File: src/rtl/dma_read_arbiter.sv
// Round-robin arbiter sharing one DDR read DMA channel between two requesters.
// Each requester's command is latched on its start pulse; the returned stream is steered to the owner until tlast.
module dma_read_arbiter #(
  parameter int DATA_W = 256,
  parameter int KEEP_W = DATA_W / 8,
  parameter int CMD_W  = 64
) (
  input  logic              clk,
  input  logic              rst,
  input  logic              req0_start,
  input  logic [CMD_W-1:0]  req0_cmd,
  input  logic              req1_start,
  input  logic [CMD_W-1:0]  req1_cmd,
  output logic [CMD_W-1:0]  dma_cmd,
  output logic              dma_cmd_valid,
  input  logic [DATA_W-1:0] dma_tdata,
  input  logic [KEEP_W-1:0] dma_tkeep,
  input  logic              dma_tvalid,
  input  logic              dma_tlast,
  output logic              dma_tready,
  output logic [DATA_W-1:0] out0_tdata,
  output logic [KEEP_W-1:0] out0_tkeep,
  output logic              out0_tvalid,
  output logic              out0_tlast,
  input  logic              out0_tready,
  output logic [DATA_W-1:0] out1_tdata,
  output logic [KEEP_W-1:0] out1_tkeep,
  output logic              out1_tvalid,
  output logic              out1_tlast,
  input  logic              out1_tready,
  output logic              done0,
  output logic              done1,
  output logic              busy,
  output logic              owner,
  output logic [1:0]        err_dup
);

  localparam logic [1:0] ST_IDLE   = 2'd0;
  localparam logic [1:0] ST_ISSUE  = 2'd1;
  localparam logic [1:0] ST_STREAM = 2'd2;

  logic [1:0]       state_r;
  logic [1:0]       state_s;
  logic [1:0]       pending_r;
  logic [1:0]       pending_s;
  logic [CMD_W-1:0] cmd0_r;
  logic [CMD_W-1:0] cmd0_s;
  logic [CMD_W-1:0] cmd1_r;
  logic [CMD_W-1:0] cmd1_s;
  logic [1:0]       err_dup_r;
  logic [1:0]       err_dup_s;
  logic             last_grant_r;
  logic             owner_r;
  logic [CMD_W-1:0] dma_cmd_r;
  logic             dma_cmd_valid_r;
  logic             done0_r;
  logic             done1_r;
  logic             busy_r;
  logic             grant_s;
  logic             launch_s;
  logic             stream_s;
  logic             tready_s;
  logic             complete_s;
  logic             complete0_s;
  logic             complete1_s;

  // Ties go to the requester that was not served last.
  function automatic logic rr_pick(input logic [1:0] pend, input logic last);
    logic pick;
    if (pend == 2'b11) begin
      pick = ~last;
    end else if (pend[1]) begin
      pick = 1'b1;
    end else begin
      pick = 1'b0;
    end
    return pick;
  endfunction

  assign stream_s    = (state_r == ST_STREAM);
  assign launch_s    = (state_r == ST_IDLE) && (pending_r != 2'b00);
  assign grant_s     = rr_pick(pending_r, last_grant_r);
  assign complete_s  = stream_s & dma_tvalid & tready_s & dma_tlast;
  assign complete0_s = complete_s & ~owner_r;
  assign complete1_s = complete_s & owner_r;

  // Request capture: a completing beat frees the slot before a same-cycle start re-arms it.
  always_comb begin
    pending_s = pending_r;
    cmd0_s    = cmd0_r;
    cmd1_s    = cmd1_r;
    err_dup_s = err_dup_r;
    if (req0_start) begin
      if (!pending_r[0] || complete0_s) begin
        pending_s[0] = 1'b1;
        cmd0_s       = req0_cmd;
      end else begin
        err_dup_s[0] = 1'b1;
      end
    end else if (complete0_s) begin
      pending_s[0] = 1'b0;
    end else begin
      pending_s[0] = pending_r[0];
    end
    if (req1_start) begin
      if (!pending_r[1] || complete1_s) begin
        pending_s[1] = 1'b1;
        cmd1_s       = req1_cmd;
      end else begin
        err_dup_s[1] = 1'b1;
      end
    end else if (complete1_s) begin
      pending_s[1] = 1'b0;
    end else begin
      pending_s[1] = pending_r[1];
    end
  end

  // Channel FSM next state.
  always_comb begin
    state_s = state_r;
    case (state_r)
      ST_IDLE: begin
        if (launch_s) begin
          state_s = ST_ISSUE;
        end else begin
          state_s = ST_IDLE;
        end
      end
      ST_ISSUE: begin
        state_s = ST_STREAM;
      end
      ST_STREAM: begin
        if (complete_s) begin
          state_s = ST_IDLE;
        end else begin
          state_s = ST_STREAM;
        end
      end
      default: begin
        state_s = ST_IDLE;
      end
    endcase
  end

  // Stream steering: only the owner sees the DMA stream, and only while streaming.
  always_comb begin
    out0_tdata  = {DATA_W{1'b0}};
    out0_tkeep  = {KEEP_W{1'b0}};
    out0_tvalid = 1'b0;
    out0_tlast  = 1'b0;
    out1_tdata  = {DATA_W{1'b0}};
    out1_tkeep  = {KEEP_W{1'b0}};
    out1_tvalid = 1'b0;
    out1_tlast  = 1'b0;
    tready_s    = 1'b0;
    if (stream_s) begin
      if (owner_r) begin
        out1_tdata  = dma_tdata;
        out1_tkeep  = dma_tkeep;
        out1_tvalid = dma_tvalid;
        out1_tlast  = dma_tlast;
        tready_s    = out1_tready;
      end else begin
        out0_tdata  = dma_tdata;
        out0_tkeep  = dma_tkeep;
        out0_tvalid = dma_tvalid;
        out0_tlast  = dma_tlast;
        tready_s    = out0_tready;
      end
    end else begin
      tready_s = 1'b0;
    end
  end

  // State, request slots and status registers.
  always_ff @(posedge clk) begin
    if (rst) begin
      state_r         <= ST_IDLE;
      pending_r       <= 2'b00;
      cmd0_r          <= {CMD_W{1'b0}};
      cmd1_r          <= {CMD_W{1'b0}};
      err_dup_r       <= 2'b00;
      dma_cmd_valid_r <= 1'b0;
      done0_r         <= 1'b0;
      done1_r         <= 1'b0;
      busy_r          <= 1'b0;
    end else begin
      state_r         <= state_s;
      pending_r       <= pending_s;
      cmd0_r          <= cmd0_s;
      cmd1_r          <= cmd1_s;
      err_dup_r       <= err_dup_s;
      dma_cmd_valid_r <= launch_s;
      done0_r         <= complete0_s;
      done1_r         <= complete1_s;
      busy_r          <= (state_s != ST_IDLE) || (pending_s != 2'b00);
    end
  end

  // Grant bookkeeping; dma_cmd and owner hold until the next grant.
  always_ff @(posedge clk) begin
    if (rst) begin
      last_grant_r <= 1'b1;
      owner_r      <= 1'b0;
      dma_cmd_r    <= {CMD_W{1'b0}};
    end else begin
      if (launch_s) begin
        owner_r   <= grant_s;
        dma_cmd_r <= grant_s ? cmd1_r : cmd0_r;
      end else begin
        owner_r   <= owner_r;
        dma_cmd_r <= dma_cmd_r;
      end
      if (complete_s) begin
        last_grant_r <= owner_r;
      end else begin
        last_grant_r <= last_grant_r;
      end
    end
  end

  assign dma_tready    = tready_s;
  assign dma_cmd       = dma_cmd_r;
  assign dma_cmd_valid = dma_cmd_valid_r;
  assign done0         = done0_r;
  assign done1         = done1_r;
  assign busy          = busy_r;
  assign owner         = owner_r;
  assign err_dup       = err_dup_r;

endmodule
File: config.mk
export PLATFORM = ihp-sg13g2
export DESIGN_NAME = dma_read_arbiter
export DESIGN_NICKNAME = d
export VERILOG_FILES = /design/src/rtl/dma_read_arbiter.sv
export SDC_FILE = /design/constraint.sdc
export NUM_CORES = 1
export LEC_CHECK = 0
export ABC_AREA = 1
export BUFFER_PORTS_ARGS = -buffer_cell sg13g2_buf_2
export CORE_AREA = 18 18 349 352
export CTS_CLUSTER_SIZE = 4
export DETAILED_ROUTE_END_ITERATION = 8
export DIE_AREA = 0 0 367 370
export HOLD_SLACK_MARGIN = 0.1
export MAX_ROUTING_LAYER = Metal4
export PLACE_DENSITY = 0.55
export REMOVE_ABC_BUFFERS = 1
export SYNTH_ARGS = -nofsm -noshare
export SYNTH_HDL_FRONTEND = slang
export SYNTH_SLANG_ARGS = --single-unit
File: constraint.sdc
create_clock -name clk -period 3.67 [get_ports clk]
set_clock_uncertainty 0.1 [all_clocks]
set_input_delay 0.734 -clock clk [delete_from_list [all_inputs] [get_ports clk]]
set_output_delay 0.734 -clock clk [all_outputs]
set_load 0.02 [all_outputs]
==> summary.md, run 1 <==
| Metric | Value |
|---|---|
| Run status | finished, final reports clean |
| LEAKAGE | 4.56 uW |
| Largest net degree at the start of global routing | 9 |
| Longest Clk Path Bufs | 3 |
| Most frequent cells in the layout | buf_2 (1083), nor2_1 (762), inv_1 (427) |
| Vias in the first global route | between 15000 and 20000 |
| Vias after detailed routing | ~19000 |
| Final net count | ~4000 |
| CP endpoint kind | output port |
| Worst Tran Pin Value | 0.492 ns |
| H-tree levels | 3 |
| Post-DR wirelength/cell | 45.7 um |
| Global route total overflow | 0 |
| Fraction of layout instances using a drive strength above 1 | 0.367 |
| Tcrit/Tclk final | 0.775 |
| Dpl ws | 1.18 ns |
| Detailed Place HPWL | between 100 and 150 mm |
| Routed Metal4 length | 4.40 mm |
| Die footprint | roughly 140000 um^2 |
| DR pass1 iterations | 6 |
| Reg-to-Reg Start | owner |
| Commonest non-fill, non-tap cell in the layout | buf_2 |
| CTS tree | built |
| Max Cap Viol | 0 |
| Placed Area | 36500 um^2 |
| N_taps | 0 |
| Metal2 wire length | approximately 66 mm |
| Final Max Slew Viols | 0 |
| Vias per inst | 5.27 |
| Synth-to-layout area growth | 53.7% |
| CP most frequent cell | buf_1 |
| Worst setup path start | owner |
| Clk root buf | buf_16 |
| Clk Latency, worst-skew pair | between 0.2 and 0.3 ns |
| Sequential Area | ~10000 um^2 |
| Final setup violation count | 0 |
| Post-route DRC | 0 |
| Yosys cell types | 21 |
| Gate count of the mapped netlist | around 2200 |
| Multi-input combinational cell area | 11300 um^2 |
| Register-to-register setup slack | between 1.5 and 2 ns |
| Post-CTS Hold Fix Bufs | 0 |
| First-pass GRT wire length | ~210 mm |
| Port buffer count | ~1100 |
| Die height | 370 um |
| Routed WL | approximately 170 mm |
| Fin area | between 30000 and 40000 um^2 |
| RSZ-0062 raised after global routing | no |
| Worst Path Arrival | between 2 and 2.5 ns |
| Max Clock Freq | ~350 MHz |
| Worst vdd ir | 0.00639 V |
| Hold Violations, Final | 0 |
| Max-slew headroom | 0.804 |
| Resized cells post-CTS | 0 |
| Die width | between 300 and 400 um |
| Ports | 1076 |
| Critical Path RT | 2.84 ns |
| Hold Crit Class | flop to flop |
| WL Metal3 | around 95 mm |
| Final setup margin | 0.826 ns |
| Register area share after synthesis | 0.386 |
| HP Start | cmd0_r[57] |
| Post-Syn Area per Cell | between 10 and 15 um^2 |
| Non-Filler Instances | about 3600 |
| Crit path time final | 2.84 ns |
| Worst setup SP type | flop |
| Fin util | 0.360 |
| PwrDens | just over 200 nW/um^2 |
| 1st-iter DRT viols | approximately 1400 |
| Netlist Area Pre-Place | between 20000 and 30000 um^2 |
| Post-route ant nets | 0 |
| Initial antenna violation count | 22 |
| Clock-pin slew on the worst setup and hold paths | about 0.020 ns |
| All-Layer GR Usage | 0.208 |
| Placed insts | about 3500 |
| Post CTS Setup Buffer Count | 0 |
| CTS sink cnt | between 200 and 250 |
| Placer Congestion | 0.930 |
| Critical Path Fanout Max | 8 |
| Critical path class | flop to output port |
| CP max stage delay | roughly 0.44 ns |
| Flop and latch count out of synthesis | about 200 |
| Final TNS setup | 0 ns |
| CTS buffer count | 60 |
| CP max stage cell | nand2_1 |
| Core footprint | 110000 um^2 |
| Ys Warns | 1 |
| Worst-path cell chain | nand2_1 -> buf_1 -> buf_1 -> buf_1 -> buf_1 -> nor2_1 -> buf_2 |
| Fillers | slightly below 8000 |
| Max-fanout violation count | 0 |
| Top Metal Used | Metal4 |
| Site Rows | 88 |
| Initial Util | 0.234 |
[flip-flops by register name, indices dropped and copies added, names as in the netlist]
| name | flops |
|---|---|
| busy | 1 |
| last_grant_r | 1 |
| state_r | 2 |
| dma_cmd | 64 |
| pending_r | 2 |
| err_dup | 2 |
| cmd0_r | 64 |
| done0 | 1 |
| owner | 1 |
| cmd1_r | 64 |
| done1 | 1 |
[per-stage QoR]
step                hold WS [ns]  power [uW]
global placement           0.182        4700
detailed placement         0.185        4700
global route               0.201        8460
floorplan                  0.177        4060
finish                     0.191        8200
CTS                        0.180        8210
[area by class of cell]
| class | count | share of cell area |
|---|---|---|
| antenna | 22 | 0.00302 |
| clock buffer | 65 | 0.0744 |
| clock inverter | 1 | 0.000137 |
| inverter | 431 | 0.0598 |
| multi-input combinational | 1386 | 0.285 |
| sequential | 203 | 0.251 |
| tie | 203 | 0.0372 |
| timing repair buffer | 1309 | 0.289 |
[cell usage after synthesis]
cell      number  area, um^2
nand4_1        2        21.8
nand3_1      133        1210
inv_4          1        10.9
nand2_2       85         925
buf_1         51         370
a21oi_1      135        1220
dfrbpq_1     203        9940
tiehi          1        7.26
o21ai_1       67         608
inv_2          3        21.8
nor2b_1        2        18.1
buf_8         19         448
inv_1        426        2320
inv_8          1        18.1
buf_4         16         232
nor2_1       762        5530
nand2_1      117         849
nor2_2        81         882
buf_2         68         617
buf_16        11         499
a21oi_2        2        29.0
[cell families after synthesis]
family	Yosys count	share of synthesized area
flip-flops	203	0.386
other	1	0.000281
AO/OA/AOI/OAI	204	0.0722
buffers and inverters	596	0.176
AND/OR/NAND/NOR	1182	0.366
[worst max-delay path, delay by kind of cell (launching register included)]
| family | cells | cell delay, ns |
|---|---|---|
| and+or+nand+nor | 2 | 0.54 |
| DFF | 1 | 0.31 |
| buffers and inverters | 5 | 0.87 |
[path summary, 6_finish.rpt]
check / endpoint / depth (start not counted)
setup / recovery: out1_tdata[206] / 7
hold / removal: dma_cmd[57] / 2
setup reg to reg: cmd1_r[26] / 9
hold reg to reg: dma_cmd[57] / 2
[power by group]
group	internal, uW	switching, uW
combinational	459	928
sequential	3250	80.1
clock	2560	926
[routing by layer]
layer,global-route usage,up-vias
Metal1,-,9214
Metal2,0.282,9337
Metal3,0.316,537
Metal4,0.00116,0
Metal5,-,-
Note: power is estimated with default switching activity, not from simulation.
==> run 2: changes to the inputs <==
--- a/config.mk
+++ b/config.mk
@@ -5,7 +5,7 @@
 export SDC_FILE = /design/constraint.sdc
 export NUM_CORES = 1
 export LEC_CHECK = 0
-export ABC_AREA = 1
+export ABC_AREA = 0
 export BUFFER_PORTS_ARGS = -buffer_cell sg13g2_buf_2
 export CORE_AREA = 18 18 349 352
 export CTS_CLUSTER_SIZE = 4
@@ -13,7 +13,7 @@
 export DIE_AREA = 0 0 367 370
 export HOLD_SLACK_MARGIN = 0.1
 export MAX_ROUTING_LAYER = Metal4
-export PLACE_DENSITY = 0.55
+export PLACE_DENSITY = 0.57
 export REMOVE_ABC_BUFFERS = 1
 export SYNTH_ARGS = -nofsm -noshare
 export SYNTH_HDL_FRONTEND = slang
==> constraint.sdc (replaced) <==
create_clock -name clk -period 2.3 [get_ports clk]
set_clock_uncertainty 0.1 [all_clocks]
set_input_delay 0.46 -clock clk [delete_from_list [all_inputs] [get_ports clk]]
set_output_delay 0.46 -clock clk [all_outputs]
set_load 0.02 [all_outputs]
==> summary.md, run 2 <==
| Metric | Value |
|---|---|
| Run status | finished, final reports clean |
| Largest net degree at the start of global routing | 9 (unchanged) |
| Site Rows | 88 (unchanged) |
| Worst Path Arrival | 1.58 ns (-0.43 ns) |
| Critical Path RT | 1.74 ns (-1.10 ns) |
| Commonest cells post-synth | and2_1 (582), dfrbpq_1 (203), nor2b_1 (193) |
| Detailed Place HPWL | 155 mm (+3.6%) |
| Logic gate share of total power | 0.176 (+0.007) |
| Ys Warns | 1 (unchanged) |
| Post-DR wirelength/cell | 53.1 um (+16%) |
| Register share of total power | 0.399 (-0.006) |
| Netlist Area Pre-Place | 25700 um^2 (-0.46%) |
| Critical path class | flop to output port |
| Post-route DRC | 0 (unchanged) |
| Post-Syn Area per Cell | 14.5 um^2 (+23%) |
| Placed Area | 37000 um^2 (+1.2%) |
| Switching share of power | 0.226 (-0.00939) |
| Metal2 wire length | 82.8 mm (+26%) |
| Die height | 370 um (unchanged) |
| Pint | 10100 uW (+62%) |
| Core footprint | 110000 um^2 (unchanged) |
| Gate count of the mapped netlist | 1766 (-19%) |
| Fillers | 7431 (-3.9%) |
| Tcrit/Tclk final | 0.930 |
| CTS sink cnt | 203 (unchanged) |
| CP endpoint kind | output port |
| Register area share after synthesis | 0.387 (+0.00177) |
| Vias after detailed routing | 18227 (-4.5%) |
| DR pass1 iterations | 5 (-1) |
| Final TNS setup | 0 ns (unchanged) |
| WL Metal3 | 74.5 mm (-22%) |
| Max-slew headroom | 0.880 (+0.0762) |
| Final Max Slew Viols | 0 (unchanged) |
| CTS tree | built |
| Longest Clk Path Bufs | 3 (unchanged) |
| First-pass GRT wire length | 210 mm (+0.34%) |
| Net switching power | 2970 uW (+53%) |
| Final setup violation count | 0 (unchanged) |
| N_taps | 0 (unchanged) |
| Yosys cell types | 26 (+24%) |
| Max Clock Freq | roughly 470 MHz |
| Vias per inst | 5.65 (+7.2%) |
| Post-route ant nets | 0 (unchanged) |
| Die footprint | 136000 um^2 (unchanged) |
| Crit path time final | 2.14 ns |
| Most frequent cells in the layout | buf_2 (1112), and2_1 (582), buf_1 (220) |
| Max Cap Viol | 0 (unchanged) |
| Top cells by area, synth | dfrbpq_1 (39%), and2_1 (21%), mux2_1 (9.1%) |
| Flop and latch count out of synthesis | 203 (unchanged) |
| Worst setup SP type | flop |
| Ports | 1076 (unchanged) |
| Clk root buf | buf_16 |
| CTS buffer count | 60 (unchanged) |
| Clock Power Share | 0.425 (about the same) |
| Synth-to-layout area growth | 56.0% |
| Final net count | 3637 (-9.5%) |
| Commonest non-fill, non-tap cell in the layout | buf_2 |
| Fraction of layout instances using a drive strength above 1 | 0.373 (+0.00618) |
| Hold Violations, Final | 0 (unchanged) |
| Critical Path Fanout Max | 8 (unchanged) |
| Worst Tran Pin Value | 0.301 ns (-0.191 ns) |
| Placer Congestion | 0.946 (+1.7%) |
| All-Layer GR Usage | 0.213 (+0.00497) |
| Most common cell in the netlist | and2_1 |
| H-tree levels | 3 (unchanged) |
| Clk Latency, worst-skew pair | 0.29 ns (about the same) |
| Post-synth top area cell | dfrbpq_1 |
| Multi-input combinational cell area | 13200 um^2 (+17%) |
| Max-fanout violation count | 0 (unchanged) |
| Worst vdd ir | 0.00543 V (-15%) |
| Vias in the first global route | 17696 (-9.7%) |
| RSZ-0062 raised after global routing | no |
| Routed Metal4 length | 13.9 mm (+220%) |
| 1st-iter DRT viols | 1607 (+16%) |
| Clock-pin slew on the worst setup and hold paths | 0.02 ns (about the same) |
| Fin area | 40000 um^2 (+1.1%) |
| PwrDens | 327 nW/um^2 (+58%) |
| Hold Crit Class | flop to flop |
| Routed WL | 171 mm (+3.5%) |
| Post-synth top area share | 0.387 (+0.00177) |
| Ys flop type | dfrbpq_1 |
| Initial antenna violation count | 13 (-41%) |
| Global route total overflow | 0 (unchanged) |
| LEAKAGE | 4.61 uW (+1.0%) |
| Initial Util | 0.233 (-0.00107) |
| Die width | 367 um (unchanged) |
| Port buffer count | 1075 (unchanged) |
| Sequential Area | 9940 um^2 (unchanged) |
==> run 2: cell types whose count changed after synthesis, moves of 79 or more <==
cell,before,now
nand3_1,133,4
nand2_2,85,1
nor2b_1,2,193
nand2_1,117,5
nor2_2,81,2
nor3_1,0,129
mux2_1,0,129
nor2_1,762,135
and2_1,0,582
inv_1,426,70
==> run 2: layout make-up <==
cell class                 instances  area share
antenna                            7    0.000951
clock buffer                      65      0.0736
clock inverter                     1    0.000136
inverter                          70     0.00951
multi-input combinational       1327       0.330
sequential                       203       0.248
tie                              203      0.0368
timing repair buffer            1348       0.300
==> run 2: kinds of logic after synthesis <==
kind of cell	count (synthesis)	synth area share
and+or+nand+nor	1124	0.397
buffers and inverters	235	0.0970
DFF	203	0.387
muxes	129	0.0912
AOI/OAI and AO/OA	74	0.0267
other	1	0.000283
==> run 2: worst paths after layout <==
| check | cells after the start | slack (ns) | endpoint | start |
|---|---|---|---|---|
| worst min register to register | 2 | 0.20 | err_dup[1] | err_dup[1] |
| worst max-delay path | 7 | 0.16 | out1_tdata[18] | owner |
| worst max register to register | 6 | 0.58 | cmd0_r[3] | state_r[1] |
| worst min-delay path | 2 | 0.20 | err_dup[1] | err_dup[1] |
==> run 2: per-stage QoR <==
stage               instances  hold slack, ns  total power, uW  utilization  setup slack (ns)
CTS                      3216           0.208            13100        0.363            0.0787
finish                   3224           0.200            13100        0.364             0.162
global route             3222           0.188            13500        0.364           0.00259
floorplan                1803           0.207             6290            -             -1.33
detailed placement       3148           0.200             7520        0.336             0.265
global placement         3147           0.182             7530        0.336             0.291
==> run 2: power by group through the flow <==
stage                     clock network (uW)  logic [uW]  registers [uW]
after CTS                               5610        2270            5230
after global routing                    5770        2450            5250
after detailed placement                   0        2260            5260
after floorplan                            0         964            5330
after global placement                     0        2270            5260
final                                   5580        2310            5230
==> run 2: what timing repair did <==
item	CTS	global route
setup buffers	2	1
endpoints found under the setup margin	3	121
resized for setup	0	14
pin swaps	1	1
hold buffers	0	0
==> run 2: critical path, cell delays in order, from the launching register on <==
cell and delay (ns):
dfrbpq_1 0.26, inv_1 0.09, nor2_2 0.12, buf_8 0.12
buf_1 0.23, buf_1 0.20, and2_1 0.12, buf_2 0.15
==> run 2: per-layer routing <==
layer	vias to the layer above	track usage	part of all wire
Metal1	8426	-	-
Metal2	9021	0.370	0.48
Metal3	780	0.237	0.44
Metal4	0	0.0253	0.081
Metal5	-	-	0
==> run 3: changes to the inputs <==
--- a/config.mk
+++ b/config.mk
@@ -14,7 +14,6 @@
 export HOLD_SLACK_MARGIN = 0.1
 export MAX_ROUTING_LAYER = Metal4
 export PLACE_DENSITY = 0.57
-export REMOVE_ABC_BUFFERS = 1
 export SYNTH_ARGS = -nofsm -noshare
 export SYNTH_HDL_FRONTEND = slang
 export SYNTH_SLANG_ARGS = --single-unit
==> summary.md, run 3 (synthesized netlist as in run 2, its figures left out) <==
| Metric | Value |
|---|---|
| Run status | finished, final reports clean |
| 1st-iter DRT viols | 943 (-41%) |
| Tcrit/Tclk final | 0.933 (+0.00356) |
| Hold Path Depth | 2 (unchanged) |
| DR pass1 iterations | 4 (-1) |
| Fin area | 40000 um^2 (about the same) |
| Vias per inst | 5.24 (-7.4%) |
| R2r endpoint | cmd0_r[42] |
| Hold Path End | err_dup[0] |
| Vias in the first global route | 17172 (-3.0%) |
| Longest Clk Path Bufs | 3 (unchanged) |
| Metal2 wire length | 62.7 mm (-24%) |
| CTS sink cnt | 203 (unchanged) |
| Die height | 370 um (unchanged) |
| Hold Violations, Final | 0 (unchanged) |
| Routed WL | 139 mm (-19%) |
| Fraction of layout instances using a drive strength above 1 | 0.374 (+0.000581) |
| Critical Path RT | 1.74 ns (about the same) |
| Die width | 367 um (unchanged) |
| Max Cap Viol | 0 (unchanged) |
| R2r worst-path depth | 7 (+1) |
| Post-DR wirelength/cell | 43.3 um (-18%) |
| Worst Path Arrival | 1.59 ns (about the same) |
| Detailed Place HPWL | 125 mm (-20%) |
| Final net count | 3632 (-0.14%) |
| Post-route DRC | 0 (unchanged) |
| Max Clock Freq | 466 MHz (-0.38%) |
| Ports | 1076 (unchanged) |
| Clk root buf | buf_16 |
| Site Rows | 88 (unchanged) |
| CP endpoint kind | output port |
| Core footprint | 110000 um^2 (unchanged) |
| Top Metal Used | Metal4 |
| Commonest non-fill, non-tap cell in the layout | buf_2 |
| Final Max Slew Viols | 0 (unchanged) |
| Vias after detailed routing | 16852 (-7.5%) |
| LEAKAGE | 4.63 uW (+0.44%) |
| Max-fanout violation count | 0 (unchanged) |
| Post-route ant nets | 0 (unchanged) |
| Port buffer count | 1075 (unchanged) |
| Worst Tran Pin Value | 0.344 ns (+0.0424 ns) |
| Hold slack | 0.190 ns (-0.0105 ns) |
| Worst setup SP type | flop |
| CTS tree | built |
| Routed Metal4 length | 6.78 mm (-51%) |
| Initial antenna violation count | 7 (-6) |
| Most frequent cells in the layout | buf_2 (1110), and2_1 (582), buf_1 (214) |
| WL Metal3 | 69.9 mm (-6.3%) |
| Critical path class | flop to output port |
| PwrDens | 324 nW/um^2 (-1.2%) |
| Placer Congestion | 0.824 (-13%) |
| H-tree levels | 3 (unchanged) |
| Register-to-register setup slack | 0.67 ns (+0.09 ns) |
| Post-CTS Hold Fix Bufs | 0 (unchanged) |
| HP Start | err_dup[0] |
| RSZ-0062 raised after global routing | yes |
| Worst vdd ir | 0.00469 V (-14%) |
| Die footprint | 136000 um^2 (unchanged) |
| Clk Latency, worst-skew pair | 0.28 ns (about the same) |
| Clock-pin slew on the worst setup and hold paths | 0.02 ns (about the same) |
| N_taps | 0 (unchanged) |
| Initial Util | 0.233 (unchanged) |
| All-Layer GR Usage | 0.173 (-0.0403) |
| CTS buffer count | 60 (unchanged) |
| Reg-to-Reg Start | state_r[1] |
| First-pass GRT wire length | 177 mm (-16%) |
| Hold Crit Class | flop to flop |
| Max-slew headroom | 0.863 (-0.0169) |
| Critical Path Fanout Max | 8 (unchanged) |
| Largest net degree at the start of global routing | 9 (unchanged) |
| Crit path time final | 2.15 ns (+0.00820 ns) |
| Global route total overflow | 0 (unchanged) |
| Final setup violation count | 0 (unchanged) |
| Resized cells post-CTS | 0 (unchanged) |
| Synth-to-layout area growth | 56.0% (about the same) |
| Placed Area | 37000 um^2 (about the same) |
## run 3: cell count changes in the layout (fill, tap and decap cells not counted)
cell	before	now
antennanp	7	6
buf_1	220	214
buf_2	1112	1110
buf_4	4	5
buf_8	12	14
nand2b_1	1	2
nand2b_2	1	0
## run 3: report_power, final
group | switching, uW | internal, uW
Clock | 1510 | 4090
Sequential | 83.4 | 5140
Combinational | 1220 | 914
Total | 2810 | 10100
## run 3: critical path, cell delays in order (launching register included)
cell and delay, ns:
dfrbpq_1 0.28, inv_1 0.09, nor2_2 0.09, buf_8 0.11, buf_1 0.17, buf_2 0.17
buf_1 0.14, and2_1 0.13, buf_2 0.12
## run 3: worst max-delay path by stage
| stage | from | cells past startpoint | slack [ns] | endpoint |
|---|---|---|---|---|
| 2_1_floorplan | dma_tvalid | 8 | 0.80 | cmd1_r[10] |
| 3_3_place_gp | dma_tvalid | 8 | 0.32 | cmd0_r[41] |
| 3_5_place_dp | dma_tvalid | 8 | 0.27 | cmd0_r[42] |
| 4_1_cts | state_r[0] | 8 | 0.13 | out1_tdata[163] |
| 5_1_grt | state_r[0] | 8 | -0.0006 | out1_tdata[191] |
| 6_report | owner | 8 | 0.15 | out1_tdata[28] |
## run 3: what timing repair did
action,CTS,global route
setup endpoints to repair,2,4
setup buffers,2,0
pin swaps,1,0
## run 3: stage by stage
step,setup TNS [ns],util,total power [uW],cells,worst slack [ns]
6_report,0,0.364,13000,3218,0.154
5_1_grt,-0.00145,0.364,13300,3218,-0.000650
4_1_cts,0,0.364,13000,3212,0.134
3_5_place_dp,0,0.336,7370,3144,0.267
3_3_place_gp,0,0.336,7360,3142,0.322
2_1_floorplan,0,-,6410,1968,0.799
## run 3: per-layer routing
metal   vias to the layer above  GRT usage
Metal1                     8439          -
Metal2                     7931      0.269
Metal3                      482      0.224
Metal4                        0     0.0131
Metal5                        -          -
## run 3: cell type report
cell class	count	area, um^2
Inverter	70	381
Sequential cell	203	9940
Antenna cell	6	32.7
Clock buffer	65	2950
Timing Repair Buffer	1343	12000
Clock inverter	1	5.44
Tie cell	203	1470
Fill cell	7353	70000
Multi-Input combinational cell	1327	13200
